<file path="src/rtl/round_pkg.sv">
// Shared types and constants for the round scheduler and its slot bank.
package round_pkg;

  typedef enum logic [2:0] {
    StIdle,
    StFetch,
    StShow,
    StPlay,
    StTally,
    StDone
  } state_e;

  typedef logic [3:0] letter_t;

  localparam int unsigned NUM_ALPH_DEF = 5;
  localparam int unsigned ROUNDS_DEF   = 4;
  localparam int unsigned PASS_MIN_DEF = 3;
  localparam int unsigned SCORE_MAX    = 255;
  // Wide enough to index up to 8 letters per round
  localparam int unsigned IDX_W        = 3;

  // Game total never wraps; it sticks at SCORE_MAX
  function automatic logic [7:0] sat_add(input logic [7:0] a, input logic [3:0] b);
    logic [8:0] s;
    s = {1'b0, a} + {5'b0, b};
    return (s > 9'(SCORE_MAX)) ? 8'(SCORE_MAX) : s[7:0];
  endfunction

endpackage

</file>
<file path="src/rtl/round_slot_bank.sv">
// Letter/valid storage for one round: indexed write, clear-all, lowest-index
// match-and-clear, plus any-valid and duplicate-detect flags.
module round_slot_bank import round_pkg::*; #(
  parameter int unsigned NUM_ALPH = NUM_ALPH_DEF
) (
  input  logic             clk,
  input  logic             rst,
  input  logic             wr_en,
  input  logic [IDX_W-1:0] wr_idx,
  input  letter_t          wr_sym,
  input  logic             clr_all,
  input  logic [IDX_W-1:0] rd_idx,
  output letter_t          rd_sym,
  input  letter_t          match_sym,
  input  logic             match_clr,
  output logic             match_found,
  output logic             remain_any,
  output logic             any_valid,
  output logic             dup
);

  letter_t             slot_q [NUM_ALPH];
  logic [NUM_ALPH-1:0] valid_q, valid_d;
  logic [NUM_ALPH-1:0] match_oh;

  // Lowest-index match wins: scan from the top so the lowest hit is written last
  always_comb begin
    match_oh = '0;
    for (int i = int'(NUM_ALPH) - 1; i >= 0; i--) begin
      if (valid_q[i] && (slot_q[i] == match_sym)) begin
        match_oh    = '0;
        match_oh[i] = 1'b1;
      end
    end
  end

  // Read mux, status flags and duplicate detect against the incoming letter
  always_comb begin
    rd_sym = '0;
    dup    = 1'b0;
    for (int i = 0; i < int'(NUM_ALPH); i++) begin
      if (rd_idx == IDX_W'(i)) rd_sym = slot_q[i];
      if (valid_q[i] && (slot_q[i] == wr_sym)) dup = 1'b1;
    end
    match_found = |match_oh;
    any_valid   = |valid_q;
    remain_any  = |(valid_q & ~match_oh);
  end

  // Next valid vector; write and match-clear never happen in the same state
  always_comb begin
    valid_d = valid_q;
    if (clr_all) begin
      valid_d = '0;
    end else if (wr_en) begin
      for (int i = 0; i < int'(NUM_ALPH); i++) begin
        if (wr_idx == IDX_W'(i)) valid_d[i] = 1'b1;
      end
    end else if (match_clr) begin
      valid_d = valid_q & ~match_oh;
    end
  end

  // Slot storage
  always_ff @(posedge clk or negedge rst) begin
    if (!rst) begin
      valid_q <= '0;
      for (int i = 0; i < int'(NUM_ALPH); i++) slot_q[i] <= '0;
    end else begin
      valid_q <= valid_d;
      for (int i = 0; i < int'(NUM_ALPH); i++) begin
        if (wr_en && (wr_idx == IDX_W'(i))) slot_q[i] <= wr_sym;
      end
    end
  end

endmodule

</file>
<file path="src/rtl/round_scheduler.sv">
// Round-level sequencer for the trainer's game mode: fetch letters from the
// RNG, present each for one 2 s period, score player entries, tally.
// Optional build macro ROUND_DEDUP_EN: reject letters already held this round.
module round_scheduler import round_pkg::*; #(
  parameter int unsigned NUM_ALPH = NUM_ALPH_DEF,
  parameter int unsigned ROUNDS   = ROUNDS_DEF,
  parameter int unsigned PASS_MIN = PASS_MIN_DEF
) (
  input  logic       clk,
  input  logic       rst,
  input  logic       start,
  output logic       rng_req,
  input  logic       rng_ack,
  input  logic [3:0] rng_sym,
  output logic       show_en,
  output logic [3:0] show_sym,
  output logic       tmr_req,
  input  logic       tmr_done,
  output logic       gt_allow,
  input  logic       gt_stop,
  input  logic       ply_load,
  input  logic [3:0] ply_sym,
  output logic       hit,
  output logic       miss,
  output logic [1:0] round_idx,
  output logic [3:0] round_score,
  output logic [7:0] total_score,
  output logic       level_up,
  output logic       done
);

`ifdef ROUND_DEDUP_EN
  localparam bit DEDUP = 1'b1;
`else
  localparam bit DEDUP = 1'b0;
`endif

  localparam logic [IDX_W-1:0] LAST_K = IDX_W'(NUM_ALPH - 1);
  localparam logic [1:0]       LAST_R = 2'(ROUNDS - 1);
  localparam logic [3:0]       PASS   = 4'(PASS_MIN);

  state_e           state_q, state_d;
  logic [IDX_W-1:0] k_q, k_d;
  logic             rng_req_q, rng_req_d;
  logic             tmr_req_q, tmr_req_d;
  logic             hit_q, hit_d, miss_q, miss_d;
  logic [1:0]       round_idx_q, round_idx_d;
  logic [3:0]       score_q, score_d;
  logic [7:0]       total_q, total_d;

  logic    wr_en, clr_all, match_clr;
  logic    match_found, remain_any, any_valid, dup;
  letter_t rd_sym;

  round_slot_bank #(
    .NUM_ALPH (NUM_ALPH)
  ) u_slots (
    .clk         (clk),
    .rst         (rst),
    .wr_en       (wr_en),
    .wr_idx      (k_q),
    .wr_sym      (rng_sym),
    .clr_all     (clr_all),
    .rd_idx      (k_q),
    .rd_sym      (rd_sym),
    .match_sym   (ply_sym),
    .match_clr   (match_clr),
    .match_found (match_found),
    .remain_any  (remain_any),
    .any_valid   (any_valid),
    .dup         (dup)
  );

  // Next-state, counters, handshakes and scoring
  always_comb begin
    state_d     = state_q;
    k_d         = k_q;
    rng_req_d   = rng_req_q;
    tmr_req_d   = 1'b0;
    hit_d       = 1'b0;
    miss_d      = 1'b0;
    round_idx_d = round_idx_q;
    score_d     = score_q;
    total_d     = total_q;
    wr_en       = 1'b0;
    clr_all     = 1'b0;
    match_clr   = 1'b0;
    unique case (state_q)
      StIdle, StDone: begin
        if (start) begin
          state_d     = StFetch;
          k_d         = '0;
          round_idx_d = '0;
          score_d     = '0;
          total_d     = '0;
          clr_all     = 1'b1;
        end
      end
      StFetch: begin
        // Request goes low for a cycle after every ack
        if (!rng_req_q) begin
          rng_req_d = 1'b1;
        end else if (rng_ack) begin
          rng_req_d = 1'b0;
          if (!(DEDUP && dup)) begin
            wr_en = 1'b1;
            if (k_q == LAST_K) begin
              state_d   = StShow;
              k_d       = '0;
              tmr_req_d = 1'b1;
            end else begin
              k_d = k_q + 1'b1;
            end
          end
        end
      end
      StShow: begin
        if (tmr_done) begin
          if (k_q == LAST_K) begin
            state_d = StPlay;
            k_d     = '0;
          end else begin
            k_d       = k_q + 1'b1;
            tmr_req_d = 1'b1;
          end
        end
      end
      StPlay: begin
        if (ply_load) begin
          match_clr = 1'b1;
          if (match_found) begin
            hit_d   = 1'b1;
            score_d = score_q + 4'd1;
          end else begin
            miss_d = 1'b1;
          end
        end
        // Entry is scored on the same edge that leaves for TALLY
        if (gt_stop || !any_valid || (ply_load && match_found && !remain_any)) begin
          state_d = StTally;
        end
      end
      StTally: begin
        total_d = sat_add(total_q, score_q);
        score_d = '0;
        clr_all = 1'b1;
        k_d     = '0;
        if (round_idx_q == LAST_R) begin
          state_d = StDone;
        end else begin
          round_idx_d = round_idx_q + 2'd1;
          state_d     = StFetch;
        end
      end
      default: state_d = StIdle;
    endcase
  end

  // State and datapath registers
  always_ff @(posedge clk or negedge rst) begin
    if (!rst) begin
      state_q     <= StIdle;
      k_q         <= '0;
      rng_req_q   <= 1'b0;
      tmr_req_q   <= 1'b0;
      hit_q       <= 1'b0;
      miss_q      <= 1'b0;
      round_idx_q <= '0;
      score_q     <= '0;
      total_q     <= '0;
    end else begin
      state_q     <= state_d;
      k_q         <= k_d;
      rng_req_q   <= rng_req_d;
      tmr_req_q   <= tmr_req_d;
      hit_q       <= hit_d;
      miss_q      <= miss_d;
      round_idx_q <= round_idx_d;
      score_q     <= score_d;
      total_q     <= total_d;
    end
  end

  // Outputs decoded from state so they drop with the asynchronous reset
  always_comb begin
    rng_req     = rng_req_q;
    tmr_req     = tmr_req_q;
    show_en     = (state_q == StShow);
    show_sym    = show_en ? rd_sym : 4'd0;
    gt_allow    = (state_q == StPlay);
    hit         = hit_q;
    miss        = miss_q;
    round_idx   = round_idx_q;
    round_score = score_q;
    total_score = total_q;
    level_up    = (state_q == StTally) && (score_q >= PASS);
    done        = (state_q == StDone);
  end

endmodule

</file>
<file path="config.mk">
export PLATFORM = ihp-sg13g2
export DESIGN_NAME = round_scheduler
export DESIGN_NICKNAME = d
export VERILOG_FILES = /design/src/rtl/round_pkg.sv /design/src/rtl/round_slot_bank.sv /design/src/rtl/round_scheduler.sv
export SDC_FILE = /design/constraint.sdc
export NUM_CORES = 1
export LEC_CHECK = 0
export BUFFER_PORTS_ARGS = -buffer_cell sg13g2_buf_2
export CAP_MARGIN = 25
export CORE_MARGIN = 24
export CORE_UTILIZATION = 58
export CTS_CLUSTER_SIZE = 5
export DETAILED_ROUTE_END_ITERATION = 7
export PLACE_DENSITY_LB_ADDON = 0.2
export REMOVE_ABC_BUFFERS = 1
export SLEW_MARGIN = 20
export SYNTH_ARGS = -nofsm -noshare
export SYNTH_HDL_FRONTEND = slang
export SYNTH_SLANG_ARGS = --single-unit
</file>
<file path="constraint.sdc">
create_clock -name clk -period 1.95 [get_ports clk]
set_clock_uncertainty 0.1 [all_clocks]
set_input_delay 0.2925 -clock clk [delete_from_list [all_inputs] [get_ports clk]]
set_output_delay 0.2925 -clock clk [all_outputs]
set_load 0.05 [all_outputs]
</file>
==> results of run 1 <==
==> area by class of cell <==
class                           instances  area, um2  share of cell area, %
Sequential cell                        49       2400                   40.3
Clock buffer                            9        131                   2.20
Clock inverter                          7       38.1                  0.640
Inverter                               20        111                   1.86
Multi-Input combinational cell        246       2720                   45.7
Timing Repair Buffer                   66        553                   9.30
==> final timing paths <==
path,startpoint,endpoint,slack (ps),depth (start not counted)
worst max-delay path,k_q[0],show_sym[1],110,8
worst min-delay path,tmr_done,tmr_req,140,3
worst max register to register,state_q[1],k_q[2],400,8
worst min register to register,round_idx[1],round_idx[1],220,2
max in group asynchronous,rst,u_slots.slot_q[1],1050,3
min in group asynchronous,rst,round_score[0],160,1
==> worst register-to-register path, stage by stage, from the launching register on <==
cell and delay (ps):
dfrbpq_1 190, buf_1 150, nor2b_1 120, a22oi_1 120, a21oi_1 90, a221oi_1 300
a21oi_1 170, nor3_1 120, or2_1 90
==> layer usage <==
metal,track usage [%],up-vias,share of wire [%]
Metal3,10.9,62,45
Metal5,0,-,0
Metal2,17.1,1103,52
Metal4,0,0,3.3
Metal1,-,1308,-
==> sequential cells by signal, summed over array words and instances, names as in the netlist, 2 cells and up <==
| signal | flops |
|---|---|
| u_slots.slot_q | 20 |
| total_score | 8 |
| u_slots.valid_q | 5 |
| round_score | 4 |
| k_q | 3 |
| state_q | 3 |
| round_idx | 2 |
==> power by group through the flow <==
stage	clock network, mW	registers, mW	logic [mW]
final	0.409	1.89	1.17
after global routing	0.466	1.91	1.28
after CTS	0.418	1.89	1.17
after detailed placement	0	1.90	1.16
after global placement	0	1.90	1.13
after floorplan	0	1.94	0.780
==> cells in the final DEF (no fill, tap or decap), drive strengths merged, types with 4 or more instances in the layout <==
master	synthesis	final
nor2	32	32
a21oi	15	15
and2	9	9
a22oi	18	18
nand2b	8	8
nand2	24	24
dfrbpq	49	49
buf	16	75
nor3	11	11
nand4	5	5
o21ai	26	26
a21o	4	4
xnor2	6	6
mux2	32	32
or2	9	9
nor2b	8	8
xor2	19	19
nand3	12	12
inv	20	27
==> cell families (layout without fill, tap and decap cells) <==
logic type             Yosys count  in the layout  synth area share (%)
AO/OA/AOI/OAI                   66             66                  12.2
multiplexers                    32             32                  10.7
AND/OR/NAND/NOR                123            123                  20.5
flip-flops                      49             49                  44.2
buffers and inverters           36            102                  5.81
XOR/XNOR                        25             25                  6.68
==> flow_summary.yaml, run 1 <==
run_status:
  status: "completed"
logic_synthesis:
  ys_ff_latch: 49
  synth_area_per_cell_um2: 16.4
  ys_seq_area_share_pct: 44.2
  yosysUniqueCellTypes: 32
  yosysMostFrequentCell: "dfrbpq_1"
  synth_common_cells: "dfrbpq_1 (49), mux2_1 (32), nor2_1 (31)"
  synth_top_area_share_pct: 44.2
  ys.flop_type: "dfrbpq_1"
  synth_top_area_cell: "dfrbpq_1"
  ys_warn_count: 1
  synth_area_leaders: "dfrbpq_1 (44%), mux2_1 (11%), xor2_1 (5.1%)"
  syn_inst: 331
  synth_area_um2: 5430
placement:
  dpl.hpwl_mm: 8.06
  post-place-ws_ps: 296
  place_area_um2: 5780
  place_congestion: 0.494
  place_inst: 381
  port_buffers: 40
die:
  dieArea_um2: 21000
  tap_cells: 0
  initial_utilization_pct: 62.1
  core.rowCount: 24
  io_pins: 41
  chipHeight_um: 145
  die_w_um: 145
  core-area_um2: 8750
route:
  ant_nets: 0
  drtIter0Drc: 210
  drtPass1Iterations: 4
  via_count: 2473
  wl_per_cell_um: 25.8
  dr_wl_metal3_mm: 4.63
  wl_metal4_um: 341
  avgViaCountPerCell: 6.23
  wl_metal2_mm: 5.28
  wirelength_mm: 10.2
  drc_errors: 0
worst_setup_path:
  cp_slowest_cell: "dfrbpq_1"
  path_cells: "buf_1 -> buf_1 -> mux2_1 -> a22oi_1 -> or2_1 -> o21ai_1 -> and2_1 -> buf_2"
  end_kind: "primary output"
  cp_common_cell: "buf_1"
  path_buf_inv: 3
  worstPathMaxFanout: 8
  cp_top_family: "buffers and inverters"
  worstPathArrival_ps: 1450
  required_ps: 1560
  critPathKind: "register to primary output"
  cp-start-kind: "register"
  cp_slowest_stage_delay_ps: 210
power:
  p_int_mw: 2.39
  leakage_nw: 202
  p_per_area_nw_per_um2: 583
  power_mw: 3.47
  p_clk_share_pct: 11.8
  pwr-share-comb_pct: 33.8
  p_seq_share_pct: 54.4
  p_switching_mw: 1.07
  irDropWorstVdd_uv: 4380
  swShare_pct: 31.0
sta:
  setup_violations: 0
  fmax_mhz: 543
  relSlewSlack_pct: 82.5
  finalHoldViolations: 0
  drv_fanout: 0
  rsz0062_at_grt: "no"
  final.min_clock_period_ps: 1840
  min_period_over_period_pct: 94.4
  drv_slew: 0
  fin_hold_ws_ps: 137
  finalSetupTns_ps: 0
  worst-slew-pin-transition_ps: 440
  fin_ws_ps: 109
clock_tree:
  clk_pin_slew_ps: 50
  numCtsBuffers: 9
  clock-root-buffer: "buf_4"
  htree_levels: 3
  clock_path_buffers: 2
  postCtsResizedCells: 0
  cts_tree: "done"
  postCtsHoldBufs: 0
  clock-sinks: 49
  insertion_delay_ps: 230
  cts_setup_buffers: 0
global_routing:
  grt_max_degree: 9
  track_usage_pct: 6.82
  grt_first_pass_wirelength_mm: 16.5
  grt_overflow: 0
  grt_pass1_vias: 2602
  antenna_found_initial: 0
cells_and_area:
  nNetsFinal: 407
  area_growth_pct: 9.52
  antenna_cells: 0
  final.fill_count: 450
  stdcell_area_um2: 5950
  finalNonFillerCells: 397
  utilization_pct: 68.0
  layout-drive-gt1-share_pct: 15.9
hold_path:
  hold_class: "input pin to register"
job:
  drv_cap: 0
Note: power is estimated with default switching activity, not from simulation.
==> run 2, diff against run 1 <==
--- a/config.mk
+++ b/config.mk
@@ -8,9 +8,10 @@
 export BUFFER_PORTS_ARGS = -buffer_cell sg13g2_buf_2
 export CAP_MARGIN = 25
 export CORE_MARGIN = 24
-export CORE_UTILIZATION = 58
+export CORE_UTILIZATION = 35
 export CTS_CLUSTER_SIZE = 5
 export DETAILED_ROUTE_END_ITERATION = 7
+export GPL_TIMING_DRIVEN = 0
 export PLACE_DENSITY_LB_ADDON = 0.2
 export REMOVE_ABC_BUFFERS = 1
 export SLEW_MARGIN = 20
==> constraint.sdc (replaced) <==
create_clock -name clk -period 1.9 [get_ports clk]
set_clock_uncertainty 0.1 [all_clocks]
set_input_delay 0.285 -clock clk [delete_from_list [all_inputs] [get_ports clk]]
set_output_delay 0.285 -clock clk [all_outputs]
set_load 0.05 [all_outputs]
==> run 2 against run 1 <==
Net effect: total power grew 2.8%; final cell count down 1.0%; via count down 1.2%; non-clock buffer count shrank 4; hold slack worse by 11 ps; sequential share of layout area increased by 0.17 points; core utilization fell by 29 points; largest cell class unchanged; count of clock-buffer cells in the layout unchanged.
==> flow_summary.yaml, run 2 (synthesis results as in run 1) <==
die:
  chipHeight_um: 173
  initial_utilization_pct: 36.1
  dieArea_um2: 29800
  die_w_um: 173
  core-area_um2: 15000
  tap_cells: 0
  core.rowCount: 32
  io_pins: 41
sta:
  worst-slew-pin-transition_ps: 421
  relSlewSlack_pct: 83.2
  drv_slew: 0
  finalSetupTns_ps: 0
  rsz0062_at_grt: "no"
  final.min_clock_period_ps: 1790
  finalHoldViolations: 0
  fmax_mhz: 558
  setup_violations: 0
  min_period_over_period_pct: 94.3
  drv_fanout: 0
global_routing:
  grt_first_pass_wirelength_mm: 16.8
  grt_pass1_vias: 2480
  track_usage_pct: 5.08
  grt_overflow: 0
  antenna_found_initial: 0
  grt_max_degree: 9
cells_and_area:
  layout_common_cells: "dfrbpq_1 (49), buf_2 (41), mux2_1 (32)"
  nNetsFinal: 403
  final_common_cell: "dfrbpq_1"
  largest-register: "u_slots.slot_q"
  largest_reg_flops: 20
  area_growth_pct: 9.05
  utilization_pct: 39.4
  finalNonFillerCells: 393
  layout-drive-gt1-share_pct: 16.3
  antenna_cells: 0
  stdcell_area_um2: 5930
hold_path:
  hold_class: "input pin to register"
worst_setup_path:
  end_kind: "primary output"
  worstSetupEndpoint: "show_sym[2]"
  required_ps: 1510
  rr_startpoint: "k_q[1]"
  cp_slowest_stage_delay_ps: 280
  r2r_slack_ps: 230
  timing.rr.end: "state_q[2]"
  path_cells: "buf_1 -> nor2b_1 -> a22oi_1 -> o21ai_1 -> and2_1 -> buf_2"
  path_buf_inv: 2
  critPathKind: "register to primary output"
  cp_slowest_cell: "nor2b_1"
  worstPathMaxFanout: 7
  cp-start-kind: "register"
  ff2ff_path_depth: 8
  worstPathArrival_ps: 1410
  cp_top_family: "simple AND/OR/NAND/NOR gates"
  critPathLaunch: "k_q[2]"
  cp_num_cells: 6
run_status:
  status: "completed"
clock_tree:
  clock_path_buffers: 2
  insertion_delay_ps: 240
  htree_levels: 3
  cts_tree: "done"
  clk_pin_slew_ps: 50
  numCtsBuffers: 9
  clock-root-buffer: "buf_4"
  clock-sinks: 49
job:
  drv_cap: 0
placement:
  place_inst: 377
  port_buffers: 40
  place_area_um2: 5750
  dpl.hpwl_mm: 8.41
  place_congestion: 0.457
route:
  avgViaCountPerCell: 6.22
  ant_nets: 0
  drtIter0Drc: 141
  wl_per_cell_um: 27.4
  drc_errors: 0
  wirelength_mm: 10.8
  drtPass1Iterations: 4
  via_count: 2444
  wl_metal2_mm: 6.03
  dr_wl_metal3_mm: 4.63
  wl_metal4_um: 110
power:
  irDropWorstVdd_uv: 4640
  p_per_area_nw_per_um2: 601
  leakage_nw: 592
  power_mw: 3.56
[run 2: cell count changes in the layout (fill, tap and decap cells not counted), sizes merged]
cell	previous run	this run
buf	75	71
[run 2: repair_timing]
action | CTS | global route
hold buffers | 0 | 0
gates resized for setup | 1 | 1
pin swaps | 0 | 0
setup buffers | 0 | 0
endpoints found under the setup margin | 4 | 4
[run 2: final cells by class]
type                    count  area (um2)
inverters                  20         111
flip-flops and latches     49        2400
fillers                   965        9110
clock buffers               9         131
clock inverters             7        38.1
repair buffers             62         524
multi-input cells         246        2720
[run 2: how the worst min path moves through the flow]
| stage | slack, ps | start | end | depth (start not counted) |
|---|---|---|---|---|
| 6_report | 130 | tmr_done | tmr_req | 3 |
| 5_1_grt | 110 | tmr_done | tmr_req | 3 |
| 4_1_cts | 110 | tmr_done | tmr_req | 3 |
| 3_5_place_dp | 210 | round_idx[1] | round_idx[1] | 2 |
| 3_3_place_gp | 210 | round_idx[1] | round_idx[1] | 2 |
| 2_1_floorplan | 190 | u_slots.valid_q[3] | u_slots.valid_q[3] | 2 |
[run 2: worst register-to-register path: stages (launching register included)]
cell and delay, ps:
dfrbpq_1 190, buf_1 160, nor2_2 170, nand2_1 150, a21o_1 160, a221oi_1 160, o21ai_1 100, o21ai_1 180
mux2_1 190
[run 2: power by group]
group          internal, mW  total [mW]  switching (mW)
sequential             1.77        1.91           0.141
combinational         0.507        1.22           0.718
clock                 0.186       0.431           0.245
total                  2.46        3.56            1.10
[run 2: through the flow]
| step | hold WS (ps) | setup WS, ps |
|---|---|---|
| 5_1_grt | 114 | 12.6 |
| 2_1_floorplan | 194 | 396 |
| 6_report | 125 | 108 |
| 4_1_cts | 113 | 34.2 |
| 3_3_place_gp | 206 | 143 |
| 3_5_place_dp | 208 | 146 |
[run 2: per-layer routing]
metal	share of wire, %	GRT usage [%]	up-vias
Metal2	56	13.1	1100
Metal1	-	-	1306
Metal4	1.0	0	3
Metal3	43	7.81	35
Metal5	0.12	0	-
